<file path="src/rtl/d_mem_ctl_if.sv">
// Request/acknowledge bundle between the core's data port and the tape memory controller.
// The core drives through the master modport; the controller serves the slave modport.
interface d_mem_ctl_if #(
  parameter int unsigned D_ADDR_WIDTH = 8,
  parameter int unsigned D_DATA_WIDTH = 8
) ();

  logic                    d_req;
  logic                    d_dir;
  logic [D_ADDR_WIDTH-1:0] d_addr;
  logic [D_DATA_WIDTH-1:0] d_wdata;
  logic                    d_ack;
  logic [D_DATA_WIDTH-1:0] d_rdata;
  logic                    d_err;
  logic                    busy;

  modport master (
    output d_req, d_dir, d_addr, d_wdata,
    input  d_ack, d_rdata, d_err, busy
  );

  modport slave (
    input  d_req, d_dir, d_addr, d_wdata,
    output d_ack, d_rdata, d_err, busy
  );

endinterface

</file>
<file path="src/rtl/d_mem_ctl.sv">
// Data-memory controller for the BF tape: single-port RAM behind a req/ack handshake,
// with configurable wait states, optional zero sweep after reset and out-of-range flagging.
module d_mem_ctl #(
  parameter int unsigned D_ADDR_WIDTH   = 8,
  parameter int unsigned D_DATA_WIDTH   = 8,
  parameter int unsigned D_MEM_LENGTH   = 64,
  parameter int unsigned WAIT_STATES    = 1,
  parameter bit          CLEAR_ON_RESET = 1'b1
) (
  input logic          clk,
  input logic          rst_n,
  d_mem_ctl_if.slave   bus
);

  if (D_MEM_LENGTH > (64'd1 << D_ADDR_WIDTH)) begin : g_len_check
    $error("D_MEM_LENGTH exceeds the address space of D_ADDR_WIDTH");
  end
  if (WAIT_STATES > 15) begin : g_wait_check
    $error("WAIT_STATES must be in 0..15");
  end

  localparam int unsigned IdxW = (D_MEM_LENGTH > 1) ? $clog2(D_MEM_LENGTH) : 1;
  localparam logic [D_ADDR_WIDTH:0]   MemLen   = (D_ADDR_WIDTH + 1)'(D_MEM_LENGTH);
  localparam logic [D_ADDR_WIDTH-1:0] LastAddr = D_ADDR_WIDTH'(D_MEM_LENGTH - 1);
  localparam logic [3:0] WaitInit = (WAIT_STATES > 0) ? 4'(WAIT_STATES - 1) : 4'd0;

  typedef enum logic [2:0] {StClear, StIdle, StWait, StCommit, StDone} state_e;
  localparam state_e ResetState = CLEAR_ON_RESET ? StClear : StIdle;

  logic [D_DATA_WIDTH-1:0] mem [D_MEM_LENGTH];

  state_e                  state_q, state_d;
  logic [D_ADDR_WIDTH-1:0] clr_ptr_q, clr_ptr_d;
  logic [3:0]              wait_cnt_q, wait_cnt_d;
  logic                    dir_q, dir_d;
  logic [D_ADDR_WIDTH-1:0] addr_q, addr_d;
  logic [D_DATA_WIDTH-1:0] wdata_q, wdata_d;
  logic                    err_q, err_d;
  logic [D_DATA_WIDTH-1:0] rdata_q, rdata_d;
  logic                    derr_q, derr_d;
  logic                    busy_q, busy_d;

  logic                    mem_we;
  logic [IdxW-1:0]         mem_idx;
  logic [D_DATA_WIDTH-1:0] mem_wd;

  always_comb begin
    state_d    = state_q;
    clr_ptr_d  = clr_ptr_q;
    wait_cnt_d = wait_cnt_q;
    dir_d      = dir_q;
    addr_d     = addr_q;
    wdata_d    = wdata_q;
    err_d      = err_q;
    rdata_d    = rdata_q;
    derr_d     = derr_q;
    mem_we     = 1'b0;
    mem_idx    = addr_q[IdxW-1:0];
    mem_wd     = wdata_q;

    unique case (state_q)
      StClear: begin
        mem_we    = 1'b1;
        mem_idx   = clr_ptr_q[IdxW-1:0];
        mem_wd    = '0;
        clr_ptr_d = clr_ptr_q + 1'b1;
        if (clr_ptr_q == LastAddr) begin
          clr_ptr_d = '0;
          state_d   = StIdle;
        end
      end
      StIdle: begin
        if (bus.d_req) begin
          dir_d   = bus.d_dir;
          addr_d  = bus.d_addr;
          wdata_d = bus.d_wdata;
          // Zero-extended compare so a full-size tape never flags an error.
          err_d   = ({1'b0, bus.d_addr} >= MemLen);
          if (WAIT_STATES > 0) begin
            wait_cnt_d = WaitInit;
            state_d    = StWait;
          end else begin
            state_d    = StCommit;
          end
        end
      end
      StWait: begin
        if (!bus.d_req) begin
          state_d = StIdle;
        end else if (wait_cnt_q == 4'd0) begin
          state_d = StCommit;
        end else begin
          wait_cnt_d = wait_cnt_q - 4'd1;
        end
      end
      StCommit: begin
        // A write commits even if the requester has already withdrawn.
        mem_we = dir_q & ~err_q;
        if (!dir_q) begin
          rdata_d = err_q ? '0 : mem[mem_idx];
        end
        derr_d  = err_q;
        state_d = bus.d_req ? StDone : StIdle;
      end
      StDone: begin
        if (!bus.d_req) begin
          state_d = StIdle;
        end
      end
      default: state_d = StIdle;
    endcase

    busy_d = (state_d == StClear);
  end

  always_ff @(posedge clk or negedge rst_n) begin
    if (!rst_n) begin
      state_q    <= ResetState;
      clr_ptr_q  <= '0;
      wait_cnt_q <= '0;
      dir_q      <= 1'b0;
      addr_q     <= '0;
      wdata_q    <= '0;
      err_q      <= 1'b0;
      rdata_q    <= '0;
      derr_q     <= 1'b0;
      busy_q     <= CLEAR_ON_RESET;
    end else begin
      state_q    <= state_d;
      clr_ptr_q  <= clr_ptr_d;
      wait_cnt_q <= wait_cnt_d;
      dir_q      <= dir_d;
      addr_q     <= addr_d;
      wdata_q    <= wdata_d;
      err_q      <= err_d;
      rdata_q    <= rdata_d;
      derr_q     <= derr_d;
      busy_q     <= busy_d;
    end
  end

  // RAM contents are deliberately left out of reset.
  always_ff @(posedge clk) begin
    if (mem_we) begin
      mem[mem_idx] <= mem_wd;
    end
  end

  assign bus.d_ack   = (state_q == StDone) & bus.d_req;
  assign bus.d_rdata = rdata_q;
  assign bus.d_err   = derr_q;
  assign bus.busy    = busy_q;

endmodule

</file>
<file path="src/flat_wrapper.sv">
// flat-port wrapper written by rule: the top's interface ports become plain ports
module d_mem_ctl_flat 
#(
  parameter int unsigned D_ADDR_WIDTH   = 8,
  parameter int unsigned D_DATA_WIDTH   = 8,
  parameter int unsigned D_MEM_LENGTH   = 64,
  parameter int unsigned WAIT_STATES    = 1,
  parameter bit          CLEAR_ON_RESET = 1'b1
)
  (clk, rst_n, bus_d_req, bus_d_dir, bus_d_addr, bus_d_wdata, bus_d_ack, bus_d_rdata, bus_d_err, bus_busy);
  d_mem_ctl_if #(.D_ADDR_WIDTH(D_ADDR_WIDTH), .D_DATA_WIDTH(D_DATA_WIDTH)) bus_i ();
  input logic clk;
  input logic rst_n;
  input wire logic [$bits(bus_i.d_req)-1:0] bus_d_req;
  input wire logic [$bits(bus_i.d_dir)-1:0] bus_d_dir;
  input wire logic [$bits(bus_i.d_addr)-1:0] bus_d_addr;
  input wire logic [$bits(bus_i.d_wdata)-1:0] bus_d_wdata;
  output wire logic [$bits(bus_i.d_ack)-1:0] bus_d_ack;
  output wire logic [$bits(bus_i.d_rdata)-1:0] bus_d_rdata;
  output wire logic [$bits(bus_i.d_err)-1:0] bus_d_err;
  output wire logic [$bits(bus_i.busy)-1:0] bus_busy;
  assign bus_i.d_req = bus_d_req;
  assign bus_i.d_dir = bus_d_dir;
  assign bus_i.d_addr = bus_d_addr;
  assign bus_i.d_wdata = bus_d_wdata;
  assign bus_d_ack = bus_i.d_ack;
  assign bus_d_rdata = bus_i.d_rdata;
  assign bus_d_err = bus_i.d_err;
  assign bus_busy = bus_i.busy;
  d_mem_ctl #(.D_ADDR_WIDTH(D_ADDR_WIDTH), .D_DATA_WIDTH(D_DATA_WIDTH), .D_MEM_LENGTH(D_MEM_LENGTH), .WAIT_STATES(WAIT_STATES), .CLEAR_ON_RESET(CLEAR_ON_RESET)) u_core (.clk(clk), .rst_n(rst_n), .bus(bus_i));
endmodule
</file>
<file path="config.mk">
export PLATFORM = ihp-sg13g2
export DESIGN_NAME = d_mem_ctl_flat
export DESIGN_NICKNAME = d
export VERILOG_FILES = /design/src/rtl/d_mem_ctl_if.sv /design/src/rtl/d_mem_ctl.sv /design/src/flat_wrapper.sv
export SDC_FILE = /design/constraint.sdc
export NUM_CORES = 1
export LEC_CHECK = 0
export BUFFER_PORTS_ARGS = -buffer_cell sg13g2_buf_2
export CORE_ASPECT_RATIO = 1.5
export CORE_MARGIN = 17
export CORE_UTILIZATION = 55
export CTS_CLUSTER_DIAMETER = 40
export DETAILED_ROUTE_END_ITERATION = 10
export GPL_ROUTABILITY_DRIVEN = 0
export GPL_TIMING_DRIVEN = 0
export HOLD_SLACK_MARGIN = 0.12
export PLACE_DENSITY = 0.87
export SKIP_CTS_REPAIR_TIMING = 1
export SLEW_MARGIN = 40
export SYNTH_ARGS = -nofsm -noshare
export SYNTH_HDL_FRONTEND = slang
export SYNTH_SLANG_ARGS = --single-unit
</file>
<file path="constraint.sdc">
create_clock -name clk -period 1.5 [get_ports clk]
set_input_delay 0.225 -clock clk [delete_from_list [all_inputs] [get_ports clk]]
set_output_delay 0.225 -clock clk [all_outputs]
set_load 0.01 [all_outputs]
</file>
<file path="ihp-sg13g2_excerpts/config.mk">
# Excerpt of ihp-sg13g2/config.mk
# The design's config.mk overrides what is set with ?=.
export DONT_USE_CELLS += \
sg13g2_lgcp_1 \
sg13g2_sighold \
sg13g2_slgcp_1 \
sg13g2_dfrbp_2
export MIN_ROUTING_LAYER    ?= Metal2
export MAX_ROUTING_LAYER    ?= Metal5
</file>
<file path="ihp-sg13g2_excerpts/tech.lef">
# Excerpt of ihp-sg13g2/lef/sg13g2_tech.lef
LAYER Metal1
  TYPE ROUTING ;
  DIRECTION HORIZONTAL ;
  PITCH 0.42 ;
  WIDTH 0.16 ;
END Metal1
LAYER Metal2
  TYPE ROUTING ;
  DIRECTION VERTICAL ;
  PITCH 0.48 ;
  WIDTH 0.20 ;
END Metal2
LAYER Metal3
  TYPE ROUTING ;
  DIRECTION HORIZONTAL ;
  PITCH 0.42 ;
  WIDTH 0.20 ;
END Metal3
LAYER Metal4
  TYPE ROUTING ;
  DIRECTION VERTICAL ;
  PITCH 0.48 ;
  WIDTH 0.20 ;
END Metal4
LAYER Metal5
  TYPE ROUTING ;
  DIRECTION HORIZONTAL ;
  PITCH 0.42 ;
  WIDTH 0.20 ;
END Metal5
# Excerpt of ihp-sg13g2/lef/sg13g2_stdcell.lef
SITE CoreSite
  CLASS CORE ;
  SIZE 0.48 BY 3.78 ;
END CoreSite
</file>
<file path="ihp-sg13g2_excerpts/setRC.tcl">
# Excerpt of ihp-sg13g2/setRC.tcl
# kohm/um and pF/um, for estimates until the routed wires are extracted.
set_layer_rc -layer Metal2 -resistance 2.53519E-03 -capacitance 1.69121E-04
set_layer_rc -layer Metal3 -resistance 1.54329E-03 -capacitance 1.82832E-04
set_layer_rc -layer Metal4 -resistance 6.31424E-04 -capacitance 1.66454E-04
set_layer_rc -layer Metal5 -resistance 6.84051E-04 -capacitance 8.57431E-05
set_wire_rc -signal -resistance 2.07259E-03 -capacitance 1.73072E-04
set_wire_rc -clock -resistance 2.48603E-03 -capacitance 1.44812E-04
</file>
<file path="ihp-sg13g2_excerpts/cells.lib">
/* Excerpt of the cell library that the flow read, with its values unchanged. Cells: for some kinds
   of gate, the type with the most total area after synthesis (run 1). It also covers part of the
   worst setup path after synthesis (run 1). Some of that path's arcs have their delay table, in
   full. Everything else is left out. */
/* ihp-sg13g2/lib/sg13g2_stdcell_typ_1p20V_25C.lib */
library (sg13g2_stdcell_typ_1p20V_25C) {
  delay_model : table_lookup;
  capacitive_load_unit (1,pf);
  leakage_power_unit : "1pW";
  time_unit : "1ns";
  voltage_unit : "1V";
  nom_temperature : 25;
  nom_voltage : 1.2;
  operating_conditions (sg13g2_stdcell_typ_1p20V_25C) {
    process : 1;
    temperature : 25;
    voltage : 1.2;
  }
  lu_table_template (TIMING_DELAY_7x7ds1) {
    variable_1 : input_net_transition;
    variable_2 : total_output_net_capacitance;
  }
  cell (sg13g2_buf_4) {
    area : 14.5152;
    cell_leakage_power : 337.354;
    pin (X) {
      direction : "output";
      function : "A";
    }
    pin (A) {
      direction : "input";
      capacitance : 0.00370215;
    }
  }
  cell (sg13g2_buf_8) {
    area : 23.5872;
    pin (X) {
      direction : "output";
      function : "A";
      timing () {
        related_pin : "A";
        timing_sense : positive_unate;
        timing_type : combinational;
        cell_fall (TIMING_DELAY_7x7ds1) {
          index_1 ("0.0186, 0.0966, 0.174, 0.3294, 0.6408, 1.263, 2.5074");
          index_2 ("0.001, 0.1872, 0.312, 0.5184, 0.864, 1.44, 2.4");
          values ( \
            "0.0630408, 0.128584, 0.164302, 0.222447, 0.319423, 0.480942, 0.749679", \
            "0.100198, 0.166951, 0.202729, 0.260967, 0.357986, 0.519298, 0.787991", \
            "0.124937, 0.193854, 0.229647, 0.287936, 0.384826, 0.546217, 0.814808", \
            "0.160674, 0.234479, 0.270332, 0.328381, 0.425315, 0.58644, 0.855168", \
            "0.209615, 0.292884, 0.329405, 0.386781, 0.483137, 0.643491, 0.912004", \
            "0.270826, 0.368124, 0.405768, 0.465241, 0.5607, 0.720198, 0.98756", \
            "0.347584, 0.465706, 0.509064, 0.569767, 0.666411, 0.82741, 1.09411" \
          );
        }
      }
    }
    pin (A) {
      direction : "input";
      capacitance : 0.00856578;
    }
  }
  cell (sg13g2_dfrbpq_1) {
    area : 48.9888;
    cell_leakage_power : 510.516;
    pin (Q) {
      direction : "output";
      function : "IQ";
    }
    pin (CLK) {
      direction : "input";
      capacitance : 0.00276968;
    }
    pin (D) {
      direction : "input";
      capacitance : 0.00141962;
    }
    pin (RESET_B) {
      direction : "input";
      capacitance : 0.00508666;
    }
    ff (IQ,IQN) {
      clear : "RESET_B'";
      clocked_on : "CLK";
      next_state : "D";
    }
  }
  cell (sg13g2_mux2_1) {
    area : 18.144;
    cell_leakage_power : 246.339;
    pin (X) {
      direction : "output";
      function : "(!S*A0)+(S*A1)";
    }
    pin (A0) {
      direction : "input";
      capacitance : 0.00278055;
    }
    pin (A1) {
      direction : "input";
      capacitance : 0.00288461;
    }
    pin (S) {
      direction : "input";
      capacitance : 0.00505031;
    }
  }
  cell (sg13g2_nor2b_2) {
    area : 12.7008;
    pin (Y) {
      direction : "output";
      function : "!(A+!B_N)";
      timing () {
        related_pin : "A";
        timing_sense : negative_unate;
        timing_type : combinational;
        cell_rise (TIMING_DELAY_7x7ds1) {
          index_1 ("0.0186, 0.0966, 0.174, 0.3294, 0.6408, 1.263, 2.5074");
          index_2 ("0.001, 0.0468, 0.078, 0.1296, 0.216, 0.36, 0.6");
          values ( \
            "0.0307219, 0.166918, 0.257092, 0.405377, 0.653767, 1.06762, 1.75655", \
            "0.0513053, 0.202243, 0.292557, 0.441398, 0.690123, 1.10406, 1.79484", \
            "0.0617032, 0.235822, 0.327424, 0.476224, 0.724669, 1.13937, 1.82792", \
            "0.0761514, 0.293664, 0.394833, 0.548381, 0.797729, 1.21153, 1.90119", \
            "0.0947806, 0.380969, 0.505954, 0.681406, 0.944173, 1.36145, 2.05083", \
            "0.118572, 0.500238, 0.662401, 0.883606, 1.19224, 1.64553, 2.34493", \
            "0.148311, 0.654464, 0.874507, 1.16672, 1.56439, 2.11179, 2.89584" \
          );
        }
      }
    }
    pin (A) {
      direction : "input";
      capacitance : 0.00567165;
    }
    pin (B_N) {
      direction : "input";
      capacitance : 0.00268047;
    }
  }
}
</file>
# Cells and area after synthesis (run 1), for the excerpt's cell types
[synth_cells_by_type]
columns = ["cell", "n", "area_um2"]
rows = [
  ["dfrbpq_1", 553, 27090.8],
  ["mux2_1", 555, 10069.9],
  ["buf_4", 71, 1030.6],
  ["buf_8", 21, 495.3],
  ["nor2b_2", 9, 114.3],
  ["types not in the excerpt (33)", 557, 8968.2],
  ["total", 1766, 47769.2],
]

# Slew, load and delay along the worst setup path after synthesis (run 1)
# OpenSTA, ideal clock, no wires.
[synth_path_start]
path_kind = "flip-flop to flip-flop"
launch_clk_at_ns = 0.0000
[synth_arcs]
columns = ["cell", "pins", "edges", "input_slew_ns", "load_cap_pF", "cell_delay_ns"]
rows = [
  ["dfrbpq_1", "CLK->Q", "rise->fall", 0.0000, 0.0084, 0.1635],
  ["buf_8", "A->X", "fall->fall", 0.0358, 0.0257, 0.0800],
  ["nor3_2", "A->Y", "fall->rise", 0.0258, 0.0087, 0.1066],
  ["buf_8", "A->X", "rise->rise", 0.0914, 0.0291, 0.1023],
  ["mux2_1", "S->X", "rise->fall", 0.0311, 0.0084, 0.1659],
  ["buf_8", "A->X", "fall->fall", 0.0508, 0.0162, 0.0837],
  ["nor2b_2", "A->Y", "fall->rise", 0.0228, 0.0051, 0.0442],
  ["and4_1", "D->X", "rise->rise", 0.0404, 0.0087, 0.1760],
  ["buf_8", "A->X", "rise->rise", 0.0608, 0.0363, 0.0903],
  ["and2_1", "A->X", "rise->rise", 0.0332, 0.0087, 0.0961],
  ["buf_8", "A->X", "rise->rise", 0.0493, 0.0408, 0.0864],
  ["mux2_1", "S->X", "rise->fall", 0.0348, 0.0014, 0.1468],
]
[synth_capture]
arrival_ns = 1.3418
required_time_ns = 1.3777
setup_slack_ns = 0.0360

==> results of run 1 <==
-- layer usage --
metal | wire, um | vias to the layer above | GRT usage, %
Metal1 | - | 8229 | -
Metal5 | 1373 | - | 0.2541
Metal3 | 49470 | 1868 | 18.29
Metal4 | 26490 | 120 | 3.452
Metal2 | 68280 | 10109 | 36.70
-- how the worst max path moves through the flow --
stage,endpoint,startpoint,slack (ns),depth (start not counted)
4_1_cts,u_core.bus.d_rdata[1],u_core.addr_q[2],-1.66,11
6_report,u_core.bus.d_rdata[6],u_core.addr_q[2],-0.28,12
3_5_place_dp,u_core.bus.d_rdata[1],u_core.addr_q[2],-1.61,11
2_1_floorplan,u_core.mem[11][2],u_core.state_q[1],0.04,11
5_1_grt,u_core.bus.d_rdata[6],u_core.addr_q[2],-0.35,12
3_3_place_gp,u_core.bus.d_rdata[3],u_core.addr_q[0],-0.54,7
-- cells in the mapped netlist (17+ instances only) --
library cell	number
and2_1	21
buf_1	73
buf_2	42
buf_4	71
buf_8	21
dfrbpq_1	553
mux2_1	555
mux4_1	139
nand2_1	74
nand2b_1	19
nand3_1	17
nor2_1	22
nor2b_1	22
o21ai_1	31
-- sequential cells by signal, indices dropped and copies added (netlist names) --
name                flops
u_core.mem            512
u_core.bus.d_rdata      8
u_core.clr_ptr_q        8
u_core.wdata_q          8
u_core.addr_q           6
u_core.wait_cnt_q       4
u_core.state_q          3
u_core.bus.busy         1
u_core.bus.d_err        1
u_core.dir_q            1
u_core.err_q            1
-- stage by stage --
step | hold WS (ns) | setup TNS (ns) | power, mW | std cells | util, %
global placement | 0.2769 | -40.72 | 46.84 | 2307 | 60.69
floorplan | 0.2701 | 0 | 41.56 | 2277 | -
global route | 0.2238 | -130.36 | 72.16 | 2646 | 72.84
detailed placement | 0.2883 | -368.71 | 48.77 | 2417 | 61.62
CTS | 0.01455 | -383.81 | 63.62 | 2536 | 67.24
finish | 0.2718 | -97.13 | 71.09 | 2646 | 72.84
-- cell families (layout without fill, tap and decap cells) --
kind of cell	Yosys count	after routing	synth area share (%)
buffers and inverters	217	586	5.230
other	1	512	0.01519
AOI/OAI and AO/OA	58	58	1.215
muxes	695	695	32.21
xor gates and xnor gates	7	7	0.2127
and+or+nand+nor	235	235	4.406
DFF	553	553	56.71
-- power by group --
| part | internal (mW) | switching (mW) |
|---|---|---|
| sequential | 27.3 | 2.40 |
| clock | 10.1 | 5.07 |
| combinational | 14.1 | 12.1 |
| total | 51.5 | 19.6 |
-- cell type report --
cell class              instances  area (um^2)  area share, %
flip-flops and latches        553        27100          43.62
multi-input cells             995        18380          29.59
clock buffers                 106         4699          7.565
repair buffers                254         4072          6.554
plain buffers                 203         3992          6.426
tie cells                     512         3716          5.982
clock inverters                13        96.16         0.1548
inverters                      10        67.13         0.1081
==> results.cfg, run 1 <==
[yosys]
ys_top_cells_by_area = dfrbpq_1 57%, mux2_1 21%, mux4_1 11%
ys_types = 38
ys_seq_elements = 553
netlist.area_leader.share_pct = 56.71
yosysSeqAreaShare_pct = 56.71
synth_area_um2 = 47770
avgSynthCellArea_um2 = 27.05
synthFlopType = dfrbpq_1
yosys_warnings = 1
netlist_instances = 1766
synth.largest_area_cell = dfrbpq_1

[setup_path]
crit_family = compound AO/OA/AOI/OAI gates
ff2ff_setup_slack_ns = -0.28
worstPathMaxFanout = 8
ff2ff_path_depth = 12
cp_slowest_stage_delay_ns = 0.23
cp.buffers_inverters = 7
arrival_ns = 1.98
r2r_end = u_core.bus.d_rdata[6]
cp-end-kind = register
r2r-start = u_core.addr_q[2]
path_class = reg2reg
path_cells = buf_8 > buf_16 > buf_16 > buf_16 > buf_16 > buf_16 > buf_16 > mux4_1 > o21ai_1 > a221oi_1 > a22oi_1 > o21ai_1
critPathLaunchType = register
critPathMostFrequentCell = buf_16
slowest_stage = o21ai_1
crit_required_ns = 1.70

[floorplanning]
die_y_um = 394.9
num_io_pins = 31
tapCellCount = 0
die_w_um = 274.6
rows = 94
design.core.area_um2 = 85280
start_util_pct = 56.02
die_area_um2 = 108500

[place]
io_buffers = 30
hpwl_um = 88910
postPlaceCellArea_um2 = 52550
dp_slack_ns = -1.608

[status]
violations = max-fanout violations, negative setup slack
status = complete, but fails checks

[sta]
drv_slew = 0
rsz0062_at_grt = true
slew-limit-headroom_pct = 83.89
drv_fanout = 1
worst_slack_ns = -0.2831
skew_ns = 0.01350
worst_slew_pin_slew_ns = 0.4040
clock.fmax_mhz = 560.8
fin_crit_ns = 1.783
setup_viol = 527
finalHoldViolations = 0
final.period_utilization_pct = 118.9

[drt]
vias = 20326
wire_per_inst_um = 55.03
drcViolationCount = 0
drt_iter0_markers = 2536
via_per_inst = 7.682
ant_nets = 0
dr.pass1.iters = 5
routed_wl_um = 145600

[final_layout]
drive_above_1_share_pct = 19.54
final_cell_area_um2 = 62120
mostFrequentLayoutCells = 550 x mux2_1, 549 x dfrbpq_1, 512 x tiehi
fill_cells = 2711
diodes = 0
layout_commonest_cell = mux2_1
fin_nets = 2643
area_delta_synth_final_pct = 30.04

[clocking]
cts_tree = built
root_buffer = buf_16
ctsHtreeMaxLevel = 4
clock_sinks = 553
cts_buffers = 94
clockBufferDepth = 3
clk_latency_ns = 0.33
clkTransAtPathRegs_ns = 0.03

[grt]
first_global_vias = 17679
grt_use_total_pct = 14.05
grt_max_degree = 17
grt_pass1_wl_um = 164000
gr-total-overflow = 0
antenna_found_initial = 0

[power]
cellPowerDensity_nw_per_um2 = 1144
ir_worst_vdd_mv = 10.48
leakage_nw = 2148

[worst_hold_path]
hold_path.class = in2async

[flow_run]
maxCapViolCount = 0
No activity file was read; power rests on OpenSTA's default activity.
==> inputs of run 2 (changes only) <==
Settings changed: PLACE_DENSITY 0.87 to 0.84.
Clock period 1.5 ns to 1.9 ns, I/O delays scaled along.
==> run 2 against run 1 <==
  * First-iteration DRC count fell by 33%
  * Register-to-register slack improved by 0.29 ns
  * Hold slack got worse by 0.11 ns
  * Combinational power fell by 36%
  * Via count fell by 11%
  * Global-route usage fell by 0.22 points
  * Non-clock buffer count fell by 94
  * Wire length fell by 18%
  * The run ends with max-fanout violations unresolved
  * Critical path depth fell by 1
==> results.cfg, run 2 (synthesis gave the netlist of run 1 again) <==
[status]
status = complete, but fails checks
violations = max-fanout violations

[clocking]
ctsHtreeMaxLevel = 4
cts_tree = built
root_buffer = buf_16
clockBufferDepth = 3
clock_sinks = 553
clk_latency_ns = 0.34
clkTransAtPathRegs_ns = 0.03
cts_buffers = 99

[drt]
wl_metal3_um = 43840
wl_metal2_um = 61700
dr.pass1.iters = 5
routed_wl_um = 119200
ant_nets = 0
drcViolationCount = 0
via_per_inst = 6.973
drt_iter0_markers = 1695
wire_per_inst_um = 46.15
route.metal4.wl_um = 13230
vias = 18003

[floorplanning]
die_y_um = 394.9
rows = 94
num_io_pins = 31
tapCellCount = 0
die_w_um = 274.6
design.core.area_um2 = 85280
die_area_um2 = 108500
start_util_pct = 56.02

[flow_run]
maxCapViolCount = 0

[setup_path]
ff2ff_setup_slack_ns = 0.007
critPathLaunchType = register
path_class = reg2reg
worstSetupStartpoint = u_core.addr_q[0]
worstPathMaxFanout = 8
ff2ff_path_depth = 11
r2r-start = u_core.addr_q[0]
arrival_ns = 2.09
cp-end-kind = register
crit_required_ns = 2.09

[final_layout]
drive_above_1_share_pct = 17.12
largest_reg_flops = 512
final_util_pct = 69.86
mostFrequentLayoutCells = 553 x mux2_1, 553 x dfrbpq_1, 512 x tiehi
fin_nets = 2554
area_delta_synth_final_pct = 24.72
diodes = 0
top_register = u_core.mem

[sta]
setup_viol = 0
final.period_utilization_pct = 99.64
drv_slew = 0
slew-limit-headroom_pct = 81.61
skew_ns = 0.01883
finalHoldViolations = 0
worst_slack_ns = 0.006868
fin_crit_ns = 1.893
worst_slew_pin_slew_ns = 0.4612
clock.fmax_mhz = 528.2
drv_fanout = 1

[place]
io_buffers = 30
hpwl_um = 86910
dp_slack_ns = -1.234

[grt]
antenna_found_initial = 1
grt_max_degree = 17
first_global_vias = 17661
gr-total-overflow = 0
grt_use_total_pct = 13.83
grt_pass1_wl_um = 161700

[worst_hold_path]
worstHoldStart = bus_d_addr[4]
whs_path_depth = 3
hold_path.class = in2reg

[power]
leakage_nw = 2169
ir_worst_vdd_mv = 17.21
cellPowerDensity_nw_per_um2 = 895.4
==> run 2: cell types whose count changed in the layout (fill, tap and decap cells not counted), sizes merged <==
cell,previous run,this run
dlygate4sd3,18,16
inv,23,35
buf,545,471
==> run 2: power by group <==
| group | switching [mW] | internal, mW |
|---|---|---|
| Combinational | 8.00 | 8.85 |
| Clock | 4.12 | 9.27 |
| Sequential | 1.56 | 21.6 |
| Total | 13.7 | 39.7 |
==> run 2: worst paths after layout <==
check / end
max: u_core.bus.d_rdata[5]
min in group asynchronous: u_core.addr_q[0]
max reg2reg: u_core.bus.d_rdata[5]
min: u_core.addr_q[4]
min reg2reg: u_core.wait_cnt_q[1]
max in group asynchronous: u_core.wdata_q[2]
==> run 2: stage by stage <==
step | hold slack [ns] | instance area, um^2 | std cells | power [mW] | TNS, ns
2_1_floorplan | 0.2701 | 51480 | 2277 | 32.81 | 0
3_3_place_gp | 0.2766 | 51750 | 2307 | 36.96 | -0.4129
3_5_place_dp | 0.2935 | 52550 | 2417 | 38.40 | -148.28
4_1_cts | 0.05041 | 58220 | 2566 | 51.77 | -168.96
5_1_grt | 0.1501 | 59580 | 2582 | 54.55 | -0.1142
6_report | 0.1653 | 59580 | 2582 | 53.34 | 0
==> run 2: cell type report <==
class                   instances  area [um^2]
fillers                      3199        25700
tie cells                     512         3716
plain buffers                 207         2684
flip-flops and latches        553        27090
repair buffers                156         2157
inverters                      10        61.69
clock buffers                 124         5472
clock inverters                25        201.4
multi-input cells             995        18190
==> run 2: layer usage <==
metal / GRT usage, % / part of all wire, % / vias to the layer above
Metal4: 3.193 / 11 / 35
Metal3: 18.43 / 37 / 1072
Metal1: - / - / 8061
Metal2: 35.96 / 52 / 8835
Metal5: 0.1067 / 0.34 / -
==> run 2: critical path: stages (launching register included) <==
cell,delay [ns]
dfrbpq_1,0.18
buf_2,0.13
buf_8,0.11
buf_8,0.11
buf_4,0.14
buf_8,0.12
buf_4,0.13
buf_8,0.11
mux4_1,0.19
mux4_1,0.26
a22oi_1,0.13
nand3_1,0.12
